### config.mk
export PLATFORM = asap7
export DESIGN_NAME = fetch_unit
export DESIGN_NICKNAME = d
export VERILOG_FILES = /design/src/rtl/fetch_unit.sv
export SDC_FILE = /design/constraint.sdc
export NUM_CORES = 1
export LEC_CHECK = 0
export ABC_CLOCK_PERIOD_IN_PS = 710
export BUFFER_PORTS_ARGS = -buffer_cell BUFx4_ASAP7_75t_R
export CORE_MARGIN = 1
export CORE_UTILIZATION = 30
export CORNER = TC
export CTS_BUF_LIST = BUFx4_ASAP7_75t_R BUFx8_ASAP7_75t_R
export CTS_CLUSTER_DIAMETER = 8
export DETAILED_ROUTE_END_ITERATION = 16
export GPL_ROUTABILITY_DRIVEN = 0
export HOLD_SLACK_MARGIN = 8.0
export PLACE_DENSITY = 0.54
export RECOVER_POWER = 100
export SYNTH_ARGS = -nofsm -noshare
export SYNTH_HDL_FRONTEND = slang
export SYNTH_SLANG_ARGS = --single-unit
export TNS_END_PERCENT = 100
### constraint.sdc
# times in ps, capacitances in fF
create_clock -name clk -period 710 [get_ports clk]
set_clock_uncertainty 15 [all_clocks]
set_input_delay 0 -clock clk [delete_from_list [all_inputs] [get_ports clk]]
set_output_delay 0 -clock clk [all_outputs]
set_load 1 [all_outputs]
### src/rtl/fetch_unit.sv
// Instruction fetch stage with IF/ID pipeline register and a small control FSM.
//
// Ports:
//   clk           - single clock, all state updates on the rising edge
//   reset         - synchronous active-high reset
//   instr_in      - instruction word from instruction memory, addressed by pc_out
//   branch_taken  - Branch AND Zero from decode/ALU, qualifies branch_target
//   branch_target - branch destination address
//   jump          - jump control for the instruction held in IF/ID
//   jump_target   - jump destination address
//   stall         - hold request from downstream
//   halt_req      - stop fetching until reset
//   pc_out        - current fetch address
//   if_id_instr   - registered fetched instruction
//   if_id_pc4     - registered fetch address + 4
//   if_id_valid   - IF/ID holds a live instruction
//   misalign_err  - sticky flag, redirect target was not word-aligned
//   state         - FSM state: 0 IDLE, 1 RUN, 2 STALLED, 3 HALTED
module fetch_unit #(
  parameter logic [31:0] RESET_PC = 32'h00000000
) (
  input  logic        clk,
  input  logic        reset,
  input  logic [31:0] instr_in,
  input  logic        branch_taken,
  input  logic [31:0] branch_target,
  input  logic        jump,
  input  logic [31:0] jump_target,
  input  logic        stall,
  input  logic        halt_req,
  output logic [31:0] pc_out,
  output logic [31:0] if_id_instr,
  output logic [31:0] if_id_pc4,
  output logic        if_id_valid,
  output logic        misalign_err,
  output logic [1:0]  state
);

  typedef enum logic [1:0] {
    StIdle    = 2'd0,
    StRun     = 2'd1,
    StStalled = 2'd2,
    StHalted  = 2'd3
  } stateT;

  stateT       stateReg, stateNext;
  logic [31:0] pcReg, pcNext;
  logic [31:0] instrReg, instrNext;
  logic [31:0] pc4Reg, pc4Next;
  logic        validReg, validNext;
  logic        errReg, errNext;

  logic        redirect;
  logic [31:0] target;
  logic        misaligned;
  logic [31:0] pcPlus4;

  // A redirect only counts when the instruction that requested it is live.
  assign redirect   = (jump | branch_taken) & validReg;
  assign target     = jump ? jump_target : branch_target;
  assign misaligned = (target[1:0] != 2'b00);
  assign pcPlus4    = pcReg + 32'd4;  // wraps modulo 2^32

  always_comb begin
    stateNext = stateReg;
    pcNext    = pcReg;
    instrNext = instrReg;
    pc4Next   = pc4Reg;
    validNext = validReg;
    errNext   = errReg;

    unique case (stateReg)
      StIdle: begin
        if (halt_req) begin
          stateNext = StHalted;
          validNext = 1'b0;
        end else begin
          stateNext = StRun;
        end
      end

      StRun, StStalled: begin
        if (halt_req) begin
          stateNext = StHalted;
          validNext = 1'b0;
        end else if (redirect) begin
          // Squash the wrong-path fetch currently entering IF/ID.
          validNext = 1'b0;
          if (misaligned) begin
            errNext   = 1'b1;
            stateNext = StHalted;
          end else begin
            pcNext    = target;
            stateNext = StRun;
          end
        end else if (stall) begin
          stateNext = StStalled;
        end else if (stateReg == StRun) begin
          instrNext = instr_in;
          pc4Next   = pcPlus4;
          validNext = 1'b1;
          pcNext    = pcPlus4;
        end else begin
          // Leaving STALLED: fetch resumes from the held PC next cycle.
          stateNext = StRun;
        end
      end

      StHalted: begin
        // Only reset leaves this state.
      end

      default: stateNext = StIdle;
    endcase
  end

  always_ff @(posedge clk) begin
    if (reset) begin
      stateReg <= StIdle;
      pcReg    <= RESET_PC;
      instrReg <= 32'h0;
      pc4Reg   <= 32'h0;
      validReg <= 1'b0;
      errReg   <= 1'b0;
    end else begin
      stateReg <= stateNext;
      pcReg    <= pcNext;
      instrReg <= instrNext;
      pc4Reg   <= pc4Next;
      validReg <= validNext;
      errReg   <= errNext;
    end
  end

  assign pc_out       = pcReg;
  assign if_id_instr  = instrReg;
  assign if_id_pc4    = pc4Reg;
  assign if_id_valid  = validReg;
  assign misalign_err = errReg;
  assign state        = stateReg;

endmodule
### asap7_excerpts/config.mk
# Excerpt of asap7/config.mk
# A value set with ?= is a default, which the design's own settings replace.
export DONT_USE_CELLS          = *x1p*_ASAP7* *xp*_ASAP7*
export DONT_USE_CELLS          += SDF* ICG*
export MIN_ROUTING_LAYER       ?= M2
export MIN_CLK_ROUTING_LAYER   ?= M4
export MAX_ROUTING_LAYER       ?= M7
### asap7_excerpts/tech.lef
# Excerpt of asap7/lef/asap7_tech_1x_201209.lef
LAYER M2
  TYPE ROUTING ;
  DIRECTION HORIZONTAL ;
  WIDTH 0.018 ;
  PITCH 0.045 0.036 ;
END M2
LAYER M3
  TYPE ROUTING ;
  DIRECTION VERTICAL ;
  PITCH 0.036 ;
  WIDTH 0.018 ;
END M3
LAYER M4
  TYPE ROUTING ;
  DIRECTION HORIZONTAL ;
  PITCH 0.048 ;
  WIDTH 0.024 ;
END M4
LAYER M5
  TYPE ROUTING ;
  DIRECTION VERTICAL ;
  PITCH 0.048 ;
  WIDTH 0.024 ;
END M5
LAYER M6
  TYPE ROUTING ;
  DIRECTION HORIZONTAL ;
  PITCH 0.064 ;
  WIDTH 0.032 ;
END M6
LAYER M7
  TYPE ROUTING ;
  DIRECTION VERTICAL ;
  PITCH 0.064 ;
  WIDTH 0.032 ;
  TYPE ROUTING ;
  DIRECTION VERTICAL ;
END M7
# Excerpt of asap7/lef/asap7sc7p5t_28_R_1x_220121a.lef
SITE asap7sc7p5t
  CLASS CORE ;
  SIZE 0.054 BY 0.270 ;
END asap7sc7p5t
### asap7_excerpts/setRC.tcl
# Excerpt of asap7/setRC.tcl
# kohm/um and fF/um, for estimates until the routed wires are extracted.
set_layer_rc -layer M2 -resistance 4.62311E-02 -capacitance 1.84542E-01
set_layer_rc -layer M3 -resistance 3.63251E-02 -capacitance 1.53955E-01
set_layer_rc -layer M4 -resistance 2.03083E-02 -capacitance 1.89434E-01
set_layer_rc -layer M5 -resistance 1.93005E-02 -capacitance 1.71593E-01
set_layer_rc -layer M6 -resistance 1.18619E-02 -capacitance 1.76146E-01
set_layer_rc -layer M7 -resistance 1.25311E-02 -capacitance 1.47030E-01
set_wire_rc -signal -resistance 3.23151E-02 -capacitance 1.73323E-01
set_wire_rc -clock -resistance 5.13971E-02 -capacitance 1.44549E-01
### asap7_excerpts/cells.lib
/* An excerpt, not the whole library; the values are those that the flow read. It holds, for a
   selection of cell families, the type with the most instances after synthesis of the first run. It
   also covers part of the worst setup path after layout of the first run. Some of that path's arcs
   have their delay table, with only the index points near the path's slews and loads. The other
   tables are samples, cut to their first index points. Units and nominal conditions, the same in
   each file, are given once. Everything else is left out. */
/* asap7/lib/NLDM/asap7sc7p5t_AO_RVT_TT_nldm_211120.lib.gz */
library (asap7sc7p5t_AO_RVT_TT_nldm_211120) {
  delay_model : table_lookup;
  capacitive_load_unit (1,ff);
  leakage_power_unit : "1pW";
  time_unit : "1ps";
  voltage_unit : "1V";
  nom_temperature : 25;
  nom_voltage : 0.7;
  operating_conditions (PVT_0P7V_25C) {
    process : 1;
    temperature : 25;
    voltage : 0.7;
  }
  cell (AO21x1_ASAP7_75t_R) {
    area : 0.08748;
    leakage_power () {
      value : 121.333;
    }
    pin (Y) {
      direction : output;
      function : "(A1 * A2) + (B)";
    }
    pin (A1) {
      direction : input;
      capacitance : 0.556025;
    }
    pin (A2) {
      direction : input;
      capacitance : 0.57002;
    }
    pin (B) {
      direction : input;
      capacitance : 0.570737;
    }
  }
}
/* asap7/lib/NLDM/asap7sc7p5t_INVBUF_RVT_TT_nldm_220122.lib.gz */
library (asap7sc7p5t_INVBUF_RVT_TT_nldm_211120) {
  lu_table_template (delay_template_7x7_x1) {
    variable_1 : input_net_transition;
    variable_2 : total_output_net_capacitance;
  }
  cell (BUFx2_ASAP7_75t_R) {
    area : 0.0729;
    pin (Y) {
      direction : output;
      function : "A";
      timing () {
        related_pin : "A";
        timing_sense : positive_unate;
        timing_type : combinational;
        cell_fall (delay_template_7x7_x1) {
          index_1 ("80, 160");
          index_2 ("11.52, 23.04, 46.08");
          values ( \
            "57.9234, 76.8625, 114.324", \
            "71.2342, 90.1515, 127.804" \
          );
        }
      }
    }
    pin (A) {
      direction : input;
      capacitance : 0.534279;
    }
  }
  cell (INVx1_ASAP7_75t_R) {
    area : 0.04374;
    leakage_power () {
      value : 51.1588;
    }
    pin (Y) {
      direction : output;
      function : "!A";
      timing () {
        related_pin : "A";
        timing_sense : negative_unate;
        timing_type : combinational;
        cell_rise (delay_template_7x7_x1) {
          index_1 ("10, 20, 40");
          index_2 ("2.88, 5.76");
          values ( \
            "17.3129, 28.738", \
            "21.1646, 32.4575", \
            "28.2361, 39.9619" \
          );
        }
      }
    }
    pin (A) {
      direction : input;
      capacitance : 0.619928;
    }
  }
}
/* asap7/lib/NLDM/asap7sc7p5t_OA_RVT_TT_nldm_211120.lib.gz */
library (asap7sc7p5t_OA_RVT_TT_nldm_211120) {
  cell (OA211x2_ASAP7_75t_R) {
    area : 0.11664;
    leakage_power () {
      value : 158.446;
    }
    pin (Y) {
      direction : output;
      function : "(A1 * B * C) + (A2 * B * C)";
    }
    pin (A1) {
      direction : input;
      capacitance : 0.488092;
    }
    pin (A2) {
      direction : input;
      capacitance : 0.516908;
    }
    pin (B) {
      direction : input;
      capacitance : 0.393812;
    }
    pin (C) {
      direction : input;
      capacitance : 0.404454;
    }
  }
}
/* asap7/lib/NLDM/asap7sc7p5t_SEQ_RVT_TT_nldm_220123.lib */
library (asap7sc7p5t_SEQ_RVT_TT_nldm_220123) {
  power_lut_template (passive_power_template_7x1) {
    variable_1 : input_transition_time;
  }
  cell (DFFHQNx1_ASAP7_75t_R) {
    area : 0.2916;
    leakage_power () {
      value : 229.737;
    }
    pin (QN) {
      direction : output;
      function : "IQN";
    }
    pin (CLK) {
      direction : input;
      capacitance : 0.474736;
      internal_power () {
        when : "(!D * !QN)";
        fall_power (passive_power_template_7x1) {
          index_1 ("5, 10, 20");
          values ( \
            "0.573837, 0.570405, 0.564506" \
          );
        }
      }
    }
    pin (D) {
      direction : input;
      capacitance : 0.558822;
    }
    ff (IQN,IQNN) {
      clocked_on : "CLK";
      next_state : "!D";
    }
  }
}
/* asap7/lib/NLDM/asap7sc7p5t_SIMPLE_RVT_TT_nldm_211120.lib.gz */
library (asap7sc7p5t_SIMPLE_RVT_TT_nldm_211120) {
  lu_table_template (delay_template_7x7_x1) {
    variable_1 : input_net_transition;
    variable_2 : total_output_net_capacitance;
  }
  cell (AND3x1_ASAP7_75t_R) {
    area : 0.08748;
    pin (Y) {
      direction : output;
      function : "(A * B * C)";
      timing () {
        related_pin : "B";
        timing_sense : positive_unate;
        timing_type : combinational;
        cell_rise (delay_template_7x7_x1) {
          index_1 ("40, 80");
          index_2 ("0.72, 1.44, 2.88");
          values ( \
            "30.2558, 34.1009, 40.6426", \
            "36.0929, 39.9638, 46.6283" \
          );
        }
      }
    }
    pin (A) {
      direction : input;
      capacitance : 0.589755;
    }
    pin (B) {
      direction : input;
      capacitance : 0.553015;
    }
    pin (C) {
      direction : input;
      capacitance : 0.55229;
    }
  }
  cell (NAND2x1_ASAP7_75t_R) {
    area : 0.08748;
    pin (Y) {
      direction : output;
      function : "(!A) + (!B)";
      timing () {
        related_pin : "B";
        timing_sense : negative_unate;
        timing_type : combinational;
        cell_fall (delay_template_7x7_x1) {
          index_1 ("80, 160");
          index_2 ("5.76, 11.52, 23.04");
          values ( \
            "43.0511, 62.8081, 95.4389", \
            "56.308, 82.4591, 122.475" \
          );
        }
      }
    }
    pin (A) {
      direction : input;
      capacitance : 0.990183;
    }
    pin (B) {
      direction : input;
      capacitance : 0.990331;
    }
  }
}
======== Cells and area after synthesis of the first run, for the excerpt's cell types ========
cells by type
  cell type                      number  area (um^2)
  INVx1                          110     4.811
  DFFHQNx1                       100     29.160
  AO21x1                         99      8.661
  OA211x2                        73      8.515
  BUFx2                          49      3.572
  NAND2x1                        40      3.499
  AND3x1                         11      0.962
  types not in the excerpt (23)  193     20.514
  total                          675     79.694

======== Slew, load and delay along the final worst setup path of the first run ========
With extracted wires. A load is pins plus wire; the timer also models wire resistance, so a delay can differ from the table's value at that load.
start of the path
  kind .................................... reg2reg
  launch clock arrival .................... 65.5 ps
arcs
  cell type  timing arc  edges         input wire delay (ps)  input transition (ps)  fanout  load (fF)  arc delay (ps)  output arrival (ps)
  DFFHQNx1   CLK -> QN   rise -> fall  0.0                    30.7                   3       2.83       66.6            132.0
  INVx1      A -> Y      fall -> rise  0.2                    34.9                   5       3.85       30.2            162.4
  AND3x1     B -> Y      rise -> rise  0.2                    41.1                   1       0.55       29.5            192.2
  BUFx2      A -> Y      rise -> rise  0.0                    12.2                   41      31.36      72.1            264.3
  NAND2x1    B -> Y      rise -> fall  13.1                   159.4                  19      13.41      87.7            365.1
  BUFx2      A -> Y      fall -> fall  1.3                    119.2                  41      29.40      90.0            456.5
  OR3x1      A -> Y      fall -> fall  4.3                    115.2                  1       0.66       48.1            508.9
  OA21x2     B -> Y      fall -> fall  0.0                    13.9                   1       1.06       19.3            528.3
  NOR2x1     B -> Y      fall -> rise  0.0                    13.2                   1       0.69       10.4            538.7
at the end point
  arrival time ............................ 538.7 ps
  data required time ...................... 746.1 ps
  slack ................................... 207.3 ps

==> metrics.yaml, run 1 <==
cells_and_area:
  fin_nets: 1168
  layout-drive-gt1-share_pct: 56.4
  fillers: 1378
  multi_input_area_um2: 41.8
  area_growth_pct: 48.1
  regArea_um2: 29.2
  fin_util_pct: 44.8
  final_area_um2: 118
  antenna_cells: 0
timing:
  final-setup-viol-count: 0
  rsz0062_at_grt: "no"
  min_period_ps: 503
  hold_viol: 0
  setup_tns_ps: 0
  max_slew.worst_pin.slew_ps: 232
  fmax_mhz: 1990
  timing.final.crit_share_pct: 70.8
  max_slew_margin_pct: 27.4
  slew_violations: 0
  worst_slack_ps: 207
placement:
  hpwl_mm: 1.58
  dp_slack_ps: 294
  place_area_um2: 100
  numPortBuffers: 201
yosys:
  ys.flop_type: "DFFHQNx1"
  synth_commonest_cells: "INVx1 (110), DFFHQNx1 (100), AO21x1 (99)"
  synth_top_area_share_pct: 36.6
  syn-num-nets: 777
  synth_compound_area_share_pct: 30.7
  synth_seq_cells: 100
  synth_top_cell_by_area: "DFFHQNx1"
  syn_inst: 675
  synth-simple-area-share_pct: 19.4
  yosysUniqueCellTypes: 30
  async_flop_share_pct: 0
  synth_comb_area_leader: "compound AO/OA/AOI/OAI gates"
  synth_xor_area_share_pct: 2.25
  syn-cell-area_um2: 79.7
  yosysWarnings: 1
  synth.most_common_cell: "INVx1"
  synthTopCellsByArea: "DFFHQNx1 (37%), AO21x1 (11%), OA211x2 (11%)"
  ys_seq_area_share_pct: 36.6
  synth_fa_ha_area_share_pct: 0.165
  avgSynthCellArea_um2: 0.118
global_routing:
  grt_max_degree: 74
  grt_first_pass_wirelength_mm: 3.56
  track_usage_pct: 8.16
  overflow: 0
  grt_pass1_vias: 6777
critical_path:
  crit_arrival_ps: 539
  critical_path.max_fanout: 41
  cp-start-kind: "register"
  end_kind: "register"
  crit_required_ps: 746
  critPathKind: "register to register"
  reg2reg_slack_ps: 207
floorplan:
  die_width_um: 18.3
  fp.dieArea_um2: 335
  coreArea_um2: 263
  rows: 60
  die_y_um: 18.3
  ioPinCount: 202
  start_util_pct: 30.3
clocking:
  cts_tree: "built"
  root_buffer: "BUFx4"
  cts_buffer_depth: 2
  clock-sinks: 100
  cts_hold_buffers: 194
  worstSkewPairLatency_ps: 68
  htreeDepth: 3
  post-cts-setup-buffers: 0
  cts_made_buffers: 9
  ctsResizeCount: 0
  clk_pin_slew_ps: 31
power:
  powerDensity_mw_per_mm2: 2970
  max-vdd-ir-drop_uv: 1260
  p_leak_nw: 125
  power_uw: 350
routing:
  drt-initial-drc-count: 141
  drtPass1Iterations: 3
  via_per_inst: 6.27
  routed_wl_mm: 2.33
  ant_nets: 0
  post-route-drc-count: 0
  vias: 7459
  routedWlPerCell_um: 1.95
hold_path:
  hold_class: "input pin to register"
flow_run:
  maxCapViolations: 0
run_status:
  status: "finished clean"
## final timing paths
check,start,to,cells after the start
setup reg to reg,state[0]$_SDFFE_PP0P_,if_id_pc4[13]$_SDFFE_PP0P_,8
setup / recovery,state[0]$_SDFFE_PP0P_,if_id_pc4[13]$_SDFFE_PP0P_,8
hold / removal,jump_target[9],pc_out[9]$_SDFFE_PP0P_,7
hold reg to reg,pc_out[1]$_SDFFE_PP0P_,pc_out[1]$_SDFFE_PP0P_,1
## kinds of logic (layout without fill, tap and decap cells)
family / count (synthesis) / after routing
AO/OA/AOI/OAI: 229 / 229
adder cells (fa/ha/maj): 1 / 1
XOR/XNOR: 11 / 11
buffers and inverters: 161 / 556
AND/OR/NAND/NOR: 173 / 173
flip-flops: 100 / 100
## state kept, by name, indices dropped and copies added, names as in the netlist
signal / cells
if_id_pc4: 32
if_id_instr: 32
misalign_err: 1
state: 2
pc_out: 32
if_id_valid: 1
## through the flow
step | hold WS (ps) | cells
2_1_floorplan | -4.14 | 675
3_3_place_gp | 26.4 | 950
3_5_place_dp | 26.1 | 950
4_1_cts | -0.0327 | 1159
5_1_grt | 8.97 | 1190
6_report | 10.8 | 1190
## layer usage
layer	global-route usage [%]	vias up	routed length, um
M7	0	-	0
M6	0	0	0
M5	2.33	0	68
M4	3.10	85	223
M3	14.5	411	1010
M2	20.3	3914	1020
M1	-	3049	-
## cells in the final DEF (no fill, tap or decap), types with 14 or more instances in the layout
cell / Yosys / layout
NAND2x1: 40 / 40
OA21x2: 14 / 14
NOR2x1: 20 / 20
OR3x1: 28 / 28
AND2x2: 36 / 36
OA211x2: 73 / 73
DFFHQNx1: 100 / 100
AOI21x1: 15 / 15
INVx1: 110 / 109
OR2x2: 22 / 22
BUFx4: 0 / 211
AO21x1: 99 / 99
BUFx2: 49 / 228
OR4x1: 13 / 14
## cell type report
class,instances,area share (%)
Timing Repair Buffer,431,31.6
Tap cell,120,2.97
Clock inverter,5,0.297
Multi-Input combinational cell,414,35.5
Sequential cell,100,24.7
Inverter,110,4.09
Clock buffer,10,0.865
## where the power goes
| part | leakage [nW] | switching (mW) | internal, mW |
|---|---|---|---|
| Combinational | 102 | 0.0331 | 0.0543 |
| Sequential | 22.1 | 0.00332 | 0.174 |
| Clock | 1.55 | 0.0574 | 0.0281 |
## critical path: stages, from the launching register on
cell and delay [ps]:
DFFHQNx1 67, INVx1 30, AND3x1 30, BUFx2 72
NAND2x1 88, BUFx2 90, OR3x1 48, OA21x2 19
NOR2x1 10
Power figures use the tool's default switching activity.
==> inputs of run 2 (changes only) <==
--- a/config.mk
+++ b/config.mk
@@ -5,7 +5,7 @@
 export SDC_FILE = /design/constraint.sdc
 export NUM_CORES = 1
 export LEC_CHECK = 0
-export ABC_CLOCK_PERIOD_IN_PS = 710
+export ABC_CLOCK_PERIOD_IN_PS = 420
 export BUFFER_PORTS_ARGS = -buffer_cell BUFx4_ASAP7_75t_R
 export CORE_MARGIN = 1
 export CORE_UTILIZATION = 30
@@ -15,7 +15,7 @@
 export DETAILED_ROUTE_END_ITERATION = 16
 export GPL_ROUTABILITY_DRIVEN = 0
 export HOLD_SLACK_MARGIN = 8.0
-export PLACE_DENSITY = 0.54
+export PLACE_DENSITY = 0.56
 export RECOVER_POWER = 100
 export SYNTH_ARGS = -nofsm -noshare
 export SYNTH_HDL_FRONTEND = slang
==> constraint.sdc (replaced) <==
# times in ps, capacitances in fF
create_clock -name clk -period 420 [get_ports clk]
set_clock_uncertainty 15 [all_clocks]
set_input_delay 0 -clock clk [delete_from_list [all_inputs] [get_ports clk]]
set_output_delay 0 -clock clk [all_outputs]
set_load 1 [all_outputs]
==> run 2 against run 1 <==
Core utilization up 0.51 points. Combinational power increased by 71%. Register-to-register slack got worse by 170 ps. Die area did not move. Critical path type unchanged. Critical endpoint is now pc_out[23]$_SDFFE_PP0P_. Largest cell class unchanged.
==> metrics.yaml, run 2 (synthesis gave the netlist of run 1 again) <==
floorplan:
  ioPinCount: 202  # unchanged
  rows: 60  # unchanged
  fp.dieArea_um2: 335  # unchanged
  coreArea_um2: 263  # unchanged
  die_y_um: 18.3  # unchanged
  start_util_pct: 30.3  # unchanged
  die_width_um: 18.3  # unchanged
routing:
  drtPass1Iterations: 4  # was 3
  routed_wl_mm: 2.37  # was 2.33 mm
  vias: 7545  # was 7,459
  routedWlPerCell_um: 1.97  # was 1.95 um
  post-route-drc-count: 0  # unchanged
  ant_nets: 0  # unchanged
  drt-initial-drc-count: 115  # was 141
  via_per_inst: 6.27  # about the same
clocking:
  root_buffer: "BUFx4"  # unchanged
  cts_tree: "built"  # unchanged
  htreeDepth: 3  # unchanged
  clock-sinks: 100  # unchanged
  post-cts-setup-buffers: 0  # unchanged
  worstSkewPairLatency_ps: 67  # was 68 ps
  ctsResizeCount: 0  # unchanged
  cts_made_buffers: 9  # unchanged
  cts_buffer_depth: 2  # unchanged
  clk_pin_slew_ps: 29  # was 31 ps
  cts_hold_buffers: 196  # was 194
power:
  pwr-share-comb_pct: 24.5  # was 25.0%
  p_leak_nw: 127  # was 125 nW
  sw_frac_of_total_pct: 25.9  # was 26.8%
  p_seq_share_pct: 48.9  # was 50.6%
  p_sw_uw: 159  # was 93.9 uW
  p_int_uw: 453  # was 256 uW
  max-vdd-ir-drop_uv: 3050  # was 1260 uV
  powerDensity_mw_per_mm2: 5130  # was 2970 mW/mm2
  power_uw: 612  # was 350 uW
  pwr-share-clk_pct: 26.6  # was 24.4%
cells_and_area:
  multi_input_area_um2: 41.9  # was 41.8 um2
  fin_util_pct: 45.3  # was 44.8%
  fillers: 1374  # was 1,378
  layout-drive-gt1-share_pct: 57.1  # was 56.4%
  antenna_cells: 0  # unchanged
  final_area_um2: 119  # was 118 um2
  stdcell_count: 1203  # was 1,190
  fin_nets: 1180  # was 1,168
  mostFrequentLayoutCell: "BUFx2"  # unchanged
  final_cell_mix: "BUFx2 (237), BUFx4 (212), INVx1 (109), DFFHQNx1 (100), AO21x1 (99)"  # was BUFx2 (228), BUFx4 (211), INVx1 (109), DFFHQNx1 (100), AO21x1 (99)
  area_growth_pct: 49.8  # was 48.1%
  regArea_um2: 29.2  # unchanged
timing:
  final-setup-viol-count: 0  # unchanged
  slew_violations: 0  # unchanged
  holdWs_ps: 12.3  # was 10.8 ps
  rsz0062_at_grt: "no"  # unchanged
  fmax_mhz: 2630  # was 1990 MHz
  hold_viol: 0  # unchanged
  setup_tns_ps: 0  # unchanged
  worst_slack_ps: 40.2  # was 207 ps
  max_slew_margin_pct: 45.6  # was 27.4%
  min_period_ps: 380  # was 503 ps
  timing.final.crit_share_pct: 90.4  # was 70.8%
  max_slew.worst_pin.slew_ps: 174  # was 232 ps
global_routing:
  grt_pass1_vias: 7046  # was 6,777
  overflow: 0  # unchanged
  track_usage_pct: 8.37  # was 8.16%
  grt_max_degree: 41  # was 74
  grt_first_pass_wirelength_mm: 3.64  # was 3.56 mm
flow_run:
  maxCapViolations: 0  # unchanged
critical_path:
  critical_path.max_fanout: 14  # was 41
  critPathKind: "register to register"  # unchanged
  crit_arrival_ps: 421  # was 539 ps
  crit_required_ps: 461  # was 746 ps
  end_kind: "register"  # unchanged
  cp-start-kind: "register"  # unchanged
placement:
  place_area_um2: 101  # was 100 um2
  hpwl_mm: 1.62  # was 1.58 mm
  placedCellCount: 957  # was 950
  numPortBuffers: 201  # unchanged
  dp_slack_ps: 61.4  # was 294 ps
hold_path:
  hold_class: "input pin to register"  # unchanged
run_status:
  status: "finished clean"  # unchanged
[run 2: per-layer routing]
metal	GRT usage [%]	wire length (um)
M4	3.69	230
M5	1.88	69
M3	16.0	1080
M7	0	0
M6	0	0
M2	19.4	989
[run 2: area by class of cell]
| class | instances | area share [%] |
|---|---|---|
| clock buffer | 13 | 1.23 |
| timing repair buffer | 443 | 32.1 |
| tap | 120 | 2.93 |
| clock inverter | 3 | 0.208 |
| inverter | 110 | 4.04 |
| multi-input combinational | 414 | 35.1 |
| sequential | 100 | 24.4 |
[run 2: power by group through the flow]
stage	Sequential (mW)	Clock, mW	Combinational (mW)
5_1_grt	0.300	0.174	0.158
2_1_floorplan	0.311	0	0.0672
6_report	0.299	0.163	0.150
3_5_place_dp	0.312	0	0.115
4_1_cts	0.299	0.166	0.146
3_3_place_gp	0.312	0	0.115
[run 2: worst paths after layout]
check / cells past startpoint / startpoint / slack [ps] / end
max: 8 / pc_out[9]$_SDFFE_PP0P_ / 40 / pc_out[23]$_SDFFE_PP0P_
max reg2reg: 8 / pc_out[9]$_SDFFE_PP0P_ / 40 / pc_out[23]$_SDFFE_PP0P_
min reg2reg: 1 / pc_out[1]$_SDFFE_PP0P_ / 44 / pc_out[1]$_SDFFE_PP0P_
min: 6 / branch_target[1] / 12 / misalign_err$_SDFFE_PP0P_
[run 2: critical path, cell delays in order (launching register included)]
cell and delay (ps):
DFFHQNx1 77, OR4x1 43, OR4x2 73, OR3x1 50, AO21x1 32, AO21x1 23
BUFx2 19, AOI21x1 11, BUFx2 22
